File: src/rtl/dpcm_mc_if.sv
// Handshake bundle for dpcm_mc: input transaction (mode/clear/channel/data) and registered output.
// The slave modport is the DUT side; the master modport is the producer/consumer side.
interface dpcm_mc_if #(
    parameter int WIDTH = 8,
    parameter int CW    = 2
);
    logic             mode;
    logic             clear;
    logic             Valid;
    logic             Ready;
    logic [CW-1:0]    in_chan;
    logic [WIDTH:0]   DataIn;
    logic             out_valid;
    logic             out_ready;
    logic [CW-1:0]    out_chan;
    logic [WIDTH:0]   DataOut;
    logic             err;

    modport slave (
        input  mode, clear, Valid, in_chan, DataIn, out_ready,
        output Ready, out_valid, out_chan, DataOut, err
    );

    modport master (
        output mode, clear, Valid, in_chan, DataIn, out_ready,
        input  Ready, out_valid, out_chan, DataOut, err
    );
endinterface

File: src/rtl/dpcm_mc.sv
// Multi-channel DPCM encoder/decoder with a per-channel last-sample predictor; one cycle latency.
// Single output register: input is accepted whenever the output is empty or being drained.
module dpcm_mc #(
    parameter int  WIDTH    = 8,
    parameter int  CHANNELS = 4,
    localparam int CW       = (CHANNELS > 1) ? $clog2(CHANNELS) : 1
) (
    input  logic       clk,
    input  logic       rst,
    dpcm_mc_if.slave   io
);

    logic [WIDTH-1:0] pred_q [CHANNELS];
    logic [WIDTH-1:0] pred_d [CHANNELS];
    logic             out_valid_q, out_valid_d;
    logic [WIDTH:0]   dout_q, dout_d;
    logic [CW-1:0]    ochan_q, ochan_d;
    logic             err_q, err_d;

    logic             in_fire;
    logic             out_fire;
    logic             chan_ok;
    logic [WIDTH-1:0] cur_pred;
    logic [WIDTH:0]   enc_res;
    logic [WIDTH+1:0] dec_sum;
    logic [WIDTH-1:0] dec_s;
    logic [WIDTH-1:0] new_pred;

    assign io.Ready     = !out_valid_q || io.out_ready;
    assign io.out_valid = out_valid_q;
    assign io.DataOut   = dout_q;
    assign io.out_chan  = ochan_q;
    assign io.err       = err_q;

    assign in_fire  = io.Valid && io.Ready;
    assign out_fire = out_valid_q && io.out_ready;

    // Channel decode doubles as the range check, so non-power-of-two CHANNELS never index past the array.
    always_comb begin
        chan_ok  = 1'b0;
        cur_pred = '0;
        for (int c = 0; c < CHANNELS; c++) begin
            if (io.in_chan == CW'(c)) begin
                chan_ok  = 1'b1;
                cur_pred = pred_q[c];
            end
        end
    end

    always_comb begin
        enc_res = {1'b0, io.DataIn[WIDTH-1:0]} - {1'b0, cur_pred};
        // Residual is sign-extended into one extra bit so both saturation directions are visible.
        dec_sum = {2'b00, cur_pred} + {io.DataIn[WIDTH], io.DataIn};
        if (dec_sum[WIDTH+1]) begin
            dec_s = '0;
        end else if (dec_sum[WIDTH]) begin
            dec_s = '1;
        end else begin
            dec_s = dec_sum[WIDTH-1:0];
        end
        new_pred = io.mode ? dec_s : io.DataIn[WIDTH-1:0];
    end

    always_comb begin
        pred_d      = pred_q;
        out_valid_d = out_valid_q;
        dout_d      = dout_q;
        ochan_d     = ochan_q;
        err_d       = 1'b0;

        if (in_fire && chan_ok) begin
            out_valid_d = 1'b1;
            ochan_d     = io.in_chan;
            dout_d      = io.mode ? {1'b0, dec_s} : enc_res;
            for (int c = 0; c < CHANNELS; c++) begin
                if (io.in_chan == CW'(c)) begin
                    pred_d[c] = new_pred;
                end
            end
        end else if (out_fire) begin
            out_valid_d = 1'b0;
        end

        if (in_fire && !chan_ok) begin
            err_d = 1'b1;
        end

        // Clear wins over a same-edge update; the transaction itself already used the old predictor.
        if (io.clear) begin
            for (int c = 0; c < CHANNELS; c++) begin
                pred_d[c] = '0;
            end
        end
    end

    always_ff @(posedge clk) begin
        if (rst) begin
            for (int c = 0; c < CHANNELS; c++) begin
                pred_q[c] <= '0;
            end
            out_valid_q <= 1'b0;
            dout_q      <= '0;
            ochan_q     <= '0;
            err_q       <= 1'b0;
        end else begin
            pred_q      <= pred_d;
            out_valid_q <= out_valid_d;
            dout_q      <= dout_d;
            ochan_q     <= ochan_d;
            err_q       <= err_d;
        end
    end

endmodule

File: src/flat_wrapper.sv
// flat-port wrapper written by rule: the top's interface ports become plain ports
module dpcm_mc_flat 
#(
    parameter int  WIDTH    = 8,
    parameter int  CHANNELS = 4,
    localparam int CW       = (CHANNELS > 1) ? $clog2(CHANNELS) : 1
)
  (clk, rst, io_mode, io_clear, io_Valid, io_in_chan, io_DataIn, io_out_ready, io_Ready, io_out_valid, io_out_chan, io_DataOut, io_err);
  dpcm_mc_if #(.WIDTH(WIDTH), .CW(2)) io_i ();
  input  logic clk;
  input  logic rst;
  input wire logic [$bits(io_i.mode)-1:0] io_mode;
  input wire logic [$bits(io_i.clear)-1:0] io_clear;
  input wire logic [$bits(io_i.Valid)-1:0] io_Valid;
  input wire logic [$bits(io_i.in_chan)-1:0] io_in_chan;
  input wire logic [$bits(io_i.DataIn)-1:0] io_DataIn;
  input wire logic [$bits(io_i.out_ready)-1:0] io_out_ready;
  output wire logic [$bits(io_i.Ready)-1:0] io_Ready;
  output wire logic [$bits(io_i.out_valid)-1:0] io_out_valid;
  output wire logic [$bits(io_i.out_chan)-1:0] io_out_chan;
  output wire logic [$bits(io_i.DataOut)-1:0] io_DataOut;
  output wire logic [$bits(io_i.err)-1:0] io_err;
  assign io_i.mode = io_mode;
  assign io_i.clear = io_clear;
  assign io_i.Valid = io_Valid;
  assign io_i.in_chan = io_in_chan;
  assign io_i.DataIn = io_DataIn;
  assign io_i.out_ready = io_out_ready;
  assign io_Ready = io_i.Ready;
  assign io_out_valid = io_i.out_valid;
  assign io_out_chan = io_i.out_chan;
  assign io_DataOut = io_i.DataOut;
  assign io_err = io_i.err;
  dpcm_mc #(.WIDTH(WIDTH), .CHANNELS(CHANNELS)) u_core (.clk(clk), .rst(rst), .io(io_i));
endmodule
File: config.mk
export PLATFORM = ihp-sg13g2
export DESIGN_NAME = dpcm_mc_flat
export DESIGN_NICKNAME = d
export VERILOG_FILES = /design/src/rtl/dpcm_mc_if.sv /design/src/rtl/dpcm_mc.sv /design/src/flat_wrapper.sv
export SDC_FILE = /design/constraint.sdc
export NUM_CORES = 1
export LEC_CHECK = 0
export ABC_AREA = 1
export BUFFER_PORTS_ARGS = -buffer_cell sg13g2_buf_4
export CORE_UTILIZATION = 60
export CTS_CLUSTER_SIZE = 7
export DETAILED_ROUTE_END_ITERATION = 8
export HOLD_SLACK_MARGIN = 0.03
export PLACE_DENSITY = 0.82
export SLEW_MARGIN = 30
export SYNTH_ARGS = -nofsm -noshare
export SYNTH_HDL_FRONTEND = slang
export SYNTH_SLANG_ARGS = --single-unit
File: constraint.sdc
create_clock -name clk -period 2.8 [get_ports clk]
set_clock_uncertainty 0.2 [all_clocks]
set_input_delay 0.7 -clock clk [delete_from_list [all_inputs] [get_ports clk]]
set_output_delay 0.7 -clock clk [all_outputs]
set_load 0.02 [all_outputs]
==> results_dict.tcl, run 1 <==
set metrics [dict create \
    numPortBuffers 29 \
    cts.sinks 44 \
    slew_violations 0 \
    seqPwrFrac_pct 66.1 \
    fin_area_um2 6300 \
    period_share_pct 92.22 \
    core-area_um2 8535 \
    fp.dieH_um 129.4 \
    grt_use_total_pct 8.822 \
    layout-drive-gt1-share_pct 17.10 \
    remaining_drc_errors 0 \
    p_comb_share_pct 14.0 \
    synth.most_common_cell "nor2b_1" \
    insertion_delay_ps 230 \
    rsz0062_at_grt "false" \
    hp-class "register to register" \
    status "completed" \
    setup_slack_ps 217.8 \
    path_max_fanout 8 \
    die_w_um 129.4 \
    grt_pass1_vias 2773 \
    worst_pin_slew_ps 258.4 \
    synth.area.top_cells "dfrbpq_1, nor2b_1, a21oi_1, nand2_2, inv_1" \
    ir_drop_v 0.001377 \
    drtAntennaViolNets 0 \
    die-area_um2 16730 \
    cts_setup_buffers 0 \
    syn_area_per_cell_um2 13.39 \
    clkPwrFrac_pct 19.9 \
    leakage_uw 0.1673 \
    dp_slack_ps -18.66 \
    hold_viol 0 \
    drv_fanout 0 \
    synth_mux_area_share_pct 0 \
    dpl_cell_area_um2 6147 \
    htree_levels 3 \
    std_cell_rows 24 \
    synthXorXnorAreaFrac_pct 4.620 \
    wl_mm 9.726 \
    numCtsBuffers 9 \
    seq_area_frac_synth_pct 40.36 \
    hpwlAfterDp_mm 7.619 \
    cp.required_ps 2720 \
    endpoint_kind "register" \
    drv_cap 0 \
    synth_compound_area_share_pct 12.32 \
    power_density_nw_per_um2 211.7 \
    design.portCount 31 \
    via_per_inst 5.229 \
    synth_top_area_share_pct 40.36 \
    grt_first_pass_wirelength_mm 16.37 \
    start_util_pct 62.59 \
    tritoncts "done" \
    critPathKind "input pin to register" \
    worstPathArrival_ps 2500 \
    ys_types 32 \
    ctsHoldBuffers 0 \
    final_util_pct 73.81 \
    vias 2630 \
    grt_overflow 0 \
    switchingPower_uw 260.5 \
    taps 0 \
    setup_tns_ps 0 \
    setup_violations 0 \
    relSlewSlack_pct 89.70 \
    cts_buffer_depth 2 \
    intPower_uw 1073 \
    cts_resized 0 \
    synth_comb_area_leader "simple AND/OR/NAND/NOR gates" \
    ys_ff_latch 44 \
    swShare_pct 19.54 \
    fmax_mhz 387.3 \
    path_clk_slew_ps 50 \
    drt_iter0_drc 136 \
    wl_per_cell_um 19.34 \
    clock-root-buffer "buf_4" \
    synth_common_cells "nor2b_1, inv_1, a21oi_1, dfrbpq_1, nand2_1" \
    yosysTopAreaCell "dfrbpq_1" \
    ys.flop_type "dfrbpq_1" \
    synth_cells 399 \
    synth-simple-area-share_pct 32.85 \
    min_period_ps 2582 \
    antenna_found_initial 0 \
    area_growth_pct 17.93 \
    start_kind "input pin" \
    yosys_warnings 1 \
    diodes 0 \
    final_nets 518 \
    first_pass_iters 4 \
    grt_max_degree 9 \
    syn_area_um2 5342 \
    place_congestion 0.4355 \
]
## per-layer routing
| metal | track usage (%) | vias up | routed length, um |
|---|---|---|---|
| Metal1 | - | 1439 | - |
| Metal2 | 23.02 | 1128 | 5207 |
| Metal3 | 13.40 | 60 | 4153 |
| Metal4 | 0 | 3 | 322 |
| Metal5 | 0 | - | 42 |
## cells in the final DEF, fill, tap and decap left out, types with 2 or more instances in the layout
cell type / n
and3_1: 2
inv_1: 61
xnor2_1: 13
nand3_1: 15
tiehi: 44
nand2_1: 42
xor2_1: 4
and2_1: 4
buf_4: 38
nor2_1: 15
inv_2: 2
buf_1: 26
o21ai_1: 10
nor3_1: 4
nor2b_1: 65
buf_2: 2
dfrbpq_1: 44
a22oi_1: 11
nor2_2: 10
a21oi_1: 48
nand2b_1: 6
nand2_2: 29
## flip-flops by register name, summed over array words and instances, names as in the netlist
signal,cells
u_core.pred_q,32
u_core.io.DataOut,9
u_core.io.out_valid,1
u_core.io.out_chan,2
## critical path: stages
cell	delay (ps)
buf_4	110
inv_8	30
nand2_2	60
nor2b_1	50
nor2_2	70
nand2_1	80
nand2_1	60
nand2_2	50
nand2_1	40
nand2_1	90
nand2_2	50
nand2_2	60
nand2_2	40
nand2_2	60
nand2_2	40
nand2_2	60
nand2_2	40
nand2_2	60
nand2_2	40
nand2_2	60
nand2_2	40
nand2_1	50
nand2_1	120
nand3_1	100
nand2_1	70
nand2_1	140
nor2b_1	100
nor2b_1	50
## metrics by stage
step | total power (uW) | hold slack [ps] | std cells
floorplan | 1013 | 133.6 | 442
global placement | 1072 | 91.43 | 490
detailed placement | 1077 | 96.27 | 490
CTS | 1342 | 110.9 | 503
global route | 1393 | 128.9 | 503
finish | 1333 | 108.3 | 503
## power by group through the flow
| stage | sequential, uW | combinational, uW | clock (uW) |
|---|---|---|---|
| 6_report | 881 | 186 | 266 |
| 2_1_floorplan | 898 | 115 | 0 |
| 4_1_cts | 881 | 185 | 276 |
| 5_1_grt | 881 | 208 | 304 |
| 3_3_place_gp | 892 | 180 | 0 |
| 3_5_place_dp | 893 | 184 | 0 |
## final cells by class
type,instances,area (um2)
clock buffers,9,130.6
flip-flops and latches,44,2156
multi-input cells,282,2660
repair buffers,58,651.4
clock inverters,4,21.77
fillers,434,2235
tie cells,45,326.6
inverters,61,353.8
## path summary, 6_finish.rpt
check,start,end,slack [ps],cells past startpoint
setup reg to reg,u_core.pred_q[1]$_SDFFE_PP0P_,u_core.pred_q[31]$_SDFFE_PP0P_,670,26
setup / recovery,io_in_chan[1],u_core.pred_q[31]$_SDFFE_PP0P_,220,28
hold reg to reg,u_core.io.DataOut[8]$_SDFFE_PP0P_,u_core.io.DataOut[8]$_SDFFE_PP0P_,110,2
hold / removal,u_core.io.DataOut[8]$_SDFFE_PP0P_,u_core.io.DataOut[8]$_SDFFE_PP0P_,110,2
## cells by family (layout without fill, tap and decap cells)
logic type                Yosys count  after routing
DFF                                44             44
and+or+nand+nor                   195            195
other                               2             45
buffers and inverters              71            132
AOI/OAI and AO/OA                  70             70
xor gates and xnor gates           17             17
No activity file was read; power rests on OpenSTA's default activity.
==> run 2: changes to the inputs <==
--- a/config.mk
+++ b/config.mk
@@ -7,11 +7,13 @@
 export LEC_CHECK = 0
 export ABC_AREA = 1
 export BUFFER_PORTS_ARGS = -buffer_cell sg13g2_buf_4
+export CORE_ASPECT_RATIO = 0.75
 export CORE_UTILIZATION = 60
 export CTS_CLUSTER_SIZE = 7
 export DETAILED_ROUTE_END_ITERATION = 8
 export HOLD_SLACK_MARGIN = 0.03
 export PLACE_DENSITY = 0.82
+export REMOVE_ABC_BUFFERS = 1
 export SLEW_MARGIN = 30
 export SYNTH_ARGS = -nofsm -noshare
 export SYNTH_HDL_FRONTEND = slang
==> run 2 against run 1 <==
  * Power is 0.34% higher
  * Sequential share of layout area stayed put
  * Global-route usage is 0.42 points lower
  * Non-clock buffer count stayed put
  * Worst hold slack better by 0.56 ps
  * Maximum frequency is 0.38% lower
  * Core utilization is 0.65 points lower
  * First-iteration DRC count is 21% lower
  * Largest power group unchanged
  * Highest routed layer is now Metal4
==> results_dict.tcl, run 2 (synthesis results as in run 1) <==
set metrics [dict create \
    hp-class "register to register" \
    grt_max_degree 9 \
    worst_pin_slew_ps 227.5 \
    grt_first_pass_wirelength_mm 16.35 \
    setup_tns_ps 0 \
    whs_ps 108.8 \
    r2r_slack_ps 680 \
    area_growth_pct 17.93 \
    power_density_nw_per_um2 212.4 \
    grt_overflow 0 \
    final_cell_mix "nor2b_1, inv_1, a21oi_1" \
    htree_levels 3 \
    insertion_delay_ps 230 \
    start_util_pct 62.03 \
    grt_pass1_vias 2750 \
    wl_mm 9.944 \
    hold_end "u_core.io.DataOut[8]$_SDFFE_PP0P_" \
    hp-start "u_core.io.DataOut[8]$_SDFFE_PP0P_" \
    leakage_uw 0.1728 \
    r2r_start "u_core.pred_q[1]$_SDFFE_PP0P_" \
    period_share_pct 92.58 \
    cts_resized 0 \
    largest-register "u_core.pred_q" \
    drtAntennaViolNets 0 \
    grt_use_total_pct 8.403 \
    die-area_um2 16800 \
    worstHoldPathCells 2 \
    ir_drop_v 0.002897 \
    cts_setup_buffers 0 \
    cts_buffer_depth 2 \
    path_clk_slew_ps 50 \
    fillers 434 \
    remaining_drc_errors 0 \
    place_congestion 0.4863 \
    worstPathArrival_ps 2510 \
    cts.sinks 44 \
    layout-drive-gt1-share_pct 17.10 \
    status "completed" \
    wl_per_cell_um 19.77 \
    max_stage_delay_ps 150 \
    critPathKind "input pin to register" \
    path_max_fanout 8 \
    cpMostUsedCell "nand2_2" \
    start_kind "input pin" \
    fin_area_um2 6300 \
    cp.required_ps 2720 \
    mostFrequentLayoutCell "nor2b_1" \
    drt_iter0_drc 107 \
    hold_viol 0 \
    drv_fanout 0 \
    min_period_ps 2592 \
    multiInputGateArea_um2 2660 \
    taps 0 \
    rsz0062_at_grt "false" \
    fmax_mhz 385.8 \
    largest_reg_flops 32 \
    design.portCount 31 \
    r2r-end "u_core.pred_q[27]$_SDFFE_PP0P_" \
    antenna_found_initial 0 \
    setup_violations 0 \
    die_w_um 144.0 \
    drv_cap 0 \
    endpoint_kind "register" \
    relSlewSlack_pct 90.93 \
    ctsHoldBuffers 0 \
    first_pass_iters 4 \
    numPortBuffers 29 \
    critPathSlowestCell "nand3_1" \
    regArea_um2 2156 \
    slew_violations 0 \
    r2r_cells 26 \
    numCtsBuffers 9 \
    diodes 0 \
    hpwlAfterDp_mm 8.037 \
    p_total_uw 1338 \
    clock-root-buffer "buf_4" \
    core-area_um2 8611 \
    vias 2653 \
    via_per_inst 5.274 \
    final_nets 518 \
    dpl_cell_area_um2 6147 \
    fp.dieH_um 116.7 \
    std_cell_rows 21 \
    tritoncts "done" \
]
run 2: critical path, delay by kind of cell:
kind / cells / cell delay (ps)
buf+inv: 3 / 260
compound gates: 1 / 70
xor+xnor: 1 / 120
simple gates: 21 / 1380
run 2: through the flow:
stage | setup slack (ps) | instances | utilization (%)
after detailed placement | -5.229 | 490 | 71.39
final | 207.8 | 503 | 73.16
after floorplan | 159.5 | 432 | -
after CTS | 239.7 | 503 | 73.16
after global placement | 57.66 | 490 | 71.39
after global routing | 45.93 | 503 | 73.16
run 2: area by class of cell:
cell class,count,area share [%]
Tie cell,45,5.184
Multi-Input combinational cell,282,42.22
Inverter,61,5.616
Clock inverter,4,0.3456
Timing Repair Buffer,58,10.34
Clock buffer,9,2.074
Sequential cell,44,34.22
run 2: how the worst max path moves through the flow:
stage	cells past startpoint	to	start
after floorplan	22	u_core.pred_q[15]$_SDFFE_PP0P_	io_in_chan[0]
after global placement	26	u_core.pred_q[7]$_SDFFE_PP0P_	io_in_chan[1]
after detailed placement	26	u_core.pred_q[27]$_SDFFE_PP0P_	io_in_chan[1]
after CTS	26	u_core.pred_q[27]$_SDFFE_PP0P_	io_in_chan[1]
after global routing	26	u_core.pred_q[31]$_SDFFE_PP0P_	io_in_chan[1]
final	26	u_core.pred_q[27]$_SDFFE_PP0P_	io_in_chan[1]
run 2: power by group:
part / internal, uW / total [uW] / switching, uW
Combinational: 76.1 / 187 / 111
Clock: 123 / 269 / 146
Sequential: 874 / 882 / 7.14
Total: 1070 / 1340 / 265
run 2: routing by layer:
metal | part of all wire, % | GRT usage, % | routed length, um | up-vias
Metal3 | 43 | 14.04 | 4279 | 81
Metal2 | 53 | 20.01 | 5265 | 1127
Metal5 | 0 | 0 | 0 | -
Metal4 | 4.0 | 0.1071 | 399 | 0
Metal1 | - | - | - | 1445
==> run 3: changes to the inputs <==
--- a/config.mk
+++ b/config.mk
@@ -7,12 +7,14 @@
 export LEC_CHECK = 0
 export ABC_AREA = 1
 export BUFFER_PORTS_ARGS = -buffer_cell sg13g2_buf_4
+export CELL_PAD_IN_SITES_DETAIL_PLACEMENT = 1
+export CELL_PAD_IN_SITES_GLOBAL_PLACEMENT = 1
 export CORE_ASPECT_RATIO = 0.75
-export CORE_UTILIZATION = 60
+export CORE_UTILIZATION = 25
 export CTS_CLUSTER_SIZE = 7
 export DETAILED_ROUTE_END_ITERATION = 8
 export HOLD_SLACK_MARGIN = 0.03
-export PLACE_DENSITY = 0.82
+export PLACE_DENSITY_LB_ADDON = 0.1
 export REMOVE_ABC_BUFFERS = 1
 export SLEW_MARGIN = 30
 export SYNTH_ARGS = -nofsm -noshare
==> run 3 against run 2 <==
  * Maximum frequency down 0.36%
  * Register-to-register slack better by 20 ps
  * Design area is 4.6% higher
  * Clock-buffer cell count is the same
  * Worst hold slack worse by 8.4 ps
  * Routed wire length is 19% higher
  * Non-clock buffer count grew 22
  * Combinational power increased by 5%
  * Core utilization shrank 42 points
  * Critical path depth is 3 lower
  * Die area up 96%
==> results_dict.tcl, run 3 (synthesis results as in run 1) <==
set metrics [dict create \
    final_cell_mix "nor2b_1, inv_1, a21oi_1" \
    p_total_uw 1504 \
    largest-register "u_core.pred_q" \
    fillers 1619 \
    rsz0062_at_grt "false" \
    grt_pass1_vias 2943 \
    fp.dieH_um 161.6 \
    start_kind "input pin" \
    place_congestion 0.4435 \
    cts.sinks 44 \
    grt_first_pass_wirelength_mm 19.07 \
    grt_overflow 0 \
    design.portCount 31 \
    grt_use_total_pct 5.131 \
    critPathKind "input pin to register" \
    start_util_pct 25.42 \
    core-area_um2 21020 \
    power_density_nw_per_um2 228.4 \
    path_max_fanout 7 \
    setup_slack_ps 198.4 \
    drtAntennaViolNets 0 \
    critPathSlowestCell "o21ai_1" \
    wl_mm 11.82 \
    critPathTopFamily "simple AND/OR/NAND/NOR gates" \
    leakage_uw 0.8783 \
    worst_pin_slew_ps 280.8 \
    via_per_inst 5.044 \
    hp-class "register to register" \
    tritoncts "done" \
    min_period_ps 2602 \
    taps 0 \
    insertion_delay_ps 180 \
    final_nets 540 \
    wl_metal2_mm 6.002 \
    largest_reg_flops 32 \
    wl_per_cell_um 22.51 \
    drv_fanout 0 \
    period_share_pct 92.92 \
    cp.required_ps 2650 \
    mostFrequentLayoutCell "nor2b_1" \
    instances_no_fill 525 \
    endpoint_kind "register" \
    dr.max_layer_used "Metal4" \
    wl_metal3_mm 5.763 \
    vias 2648 \
    status "completed" \
    layout-drive-gt1-share_pct 18.48 \
    metal4_length_um 53 \
    final_util_pct 31.35 \
    path_buf_inv 5 \
    fmax_mhz 384.4 \
    drt_iter0_drc 77 \
    max_stage_delay_ps 180 \
    cpMostUsedCell "nand2_2" \
    grt_max_degree 9 \
    ir_drop_v 0.002436 \
    worstPathArrival_ps 2450 \
    numCtsBuffers 9 \
    die-area_um2 32930 \
    clock-root-buffer "buf_8" \
    cts_buffer_depth 2 \
    hold_viol 0 \
    diodes 0 \
    numPortBuffers 29 \
    dp_slack_ps -90.51 \
    path_clk_slew_ps 30 \
    remaining_drc_errors 0 \
    drv_cap 0 \
    slew_violations 0 \
    setup_tns_ps 0 \
    first_pass_iters 4 \
    area_growth_pct 23.34 \
    setup_violations 0 \
    std_cell_rows 33 \
    crit_chain "buf_4 -> inv_8 -> nand2_2 -> nor2b_1 -> nor2_2 -> nand2_2 -> nand2_1 -> nand2_2 -> buf_1 -> o21ai_1 -> inv_1 -> o21ai_1 -> nand2_2 -> nand2_1 -> nand2_1 -> nand2_2 -> a21o_1 -> nand2_2 -> inv_2 -> nor3_1 -> nor3_1 -> nor2_1 -> a21oi_1" \
    hpwlAfterDp_mm 9.818 \
    dp_cells 512 \
    relSlewSlack_pct 88.80 \
    die_w_um 203.8 \
    antenna_found_initial 0 \
    htree_levels 3 \
]
run 3: worst register-to-register path, stage delays in order, from the launching register on:
cell and delay [ps]:
dfrbpq_1 180, nand3_1 50, inv_1 40, nor2_2 80, nand2_2 60, nand2_1 50
nand2_2 50, buf_1 100, o21ai_1 150, inv_1 60, o21ai_1 180, nand2_2 100
nand2_1 60, nand2_1 60, nand2_2 50, a21o_1 130, nand2_2 70, inv_2 50
nor3_1 40, nor3_1 110, nor2_1 60, a21oi_1 60
run 3: worst paths after layout:
path                                            from                                  to  slack (ps)  cells after the start
hold / removal    u_core.io.out_chan[1]$_SDFFE_PP0P_  u_core.io.out_chan[1]$_SDFFE_PP0P_         100                      2
hold reg to reg   u_core.io.out_chan[1]$_SDFFE_PP0P_  u_core.io.out_chan[1]$_SDFFE_PP0P_         100                      2
setup / recovery                       io_in_chan[1]   u_core.io.DataOut[7]$_SDFFE_PP0P_         200                     23
setup reg to reg       u_core.pred_q[9]$_SDFFE_PP0P_   u_core.io.DataOut[7]$_SDFFE_PP0P_         700                     21
run 3: per-stage QoR:
step                area (um2)  hold WS [ps]
global route              6588         124.0
finish                    6588         100.4
floorplan                 5496         138.8
global placement          6321         93.60
detailed placement        6321         95.64
CTS                       6555         106.5
run 3: repair_timing:
action	in CTS	in global routing
setup buffers	0	0
hold buffers	0	0
gates resized for setup	0	9
setup endpoints to repair	0	7
run 3: power breakdown:
| part | internal (uW) | switching [uW] | total [uW] |
|---|---|---|---|
| logic | 82.1 | 115 | 197 |
| clock network | 241 | 181 | 422 |
| registers | 878 | 7.09 | 885 |
run 3: metal layers:
layer | vias to the layer above | global-route usage [%]
Metal5 | - | 0
Metal4 | 0 | 0
Metal3 | 12 | 9.063
Metal2 | 1149 | 11.72
Metal1 | 1487 | -
run 3: final cells by class:
cell class	instances	area, um2	share of cell area, %
tie	45	326.6	4.957
sequential	44	2156	32.72
multi-input combinational	282	2689	40.82
clock buffer	9	212.3	3.222
inverter	61	355.6	5.398
clock inverter	4	21.77	0.3305
timing repair buffer	80	827.4	12.56
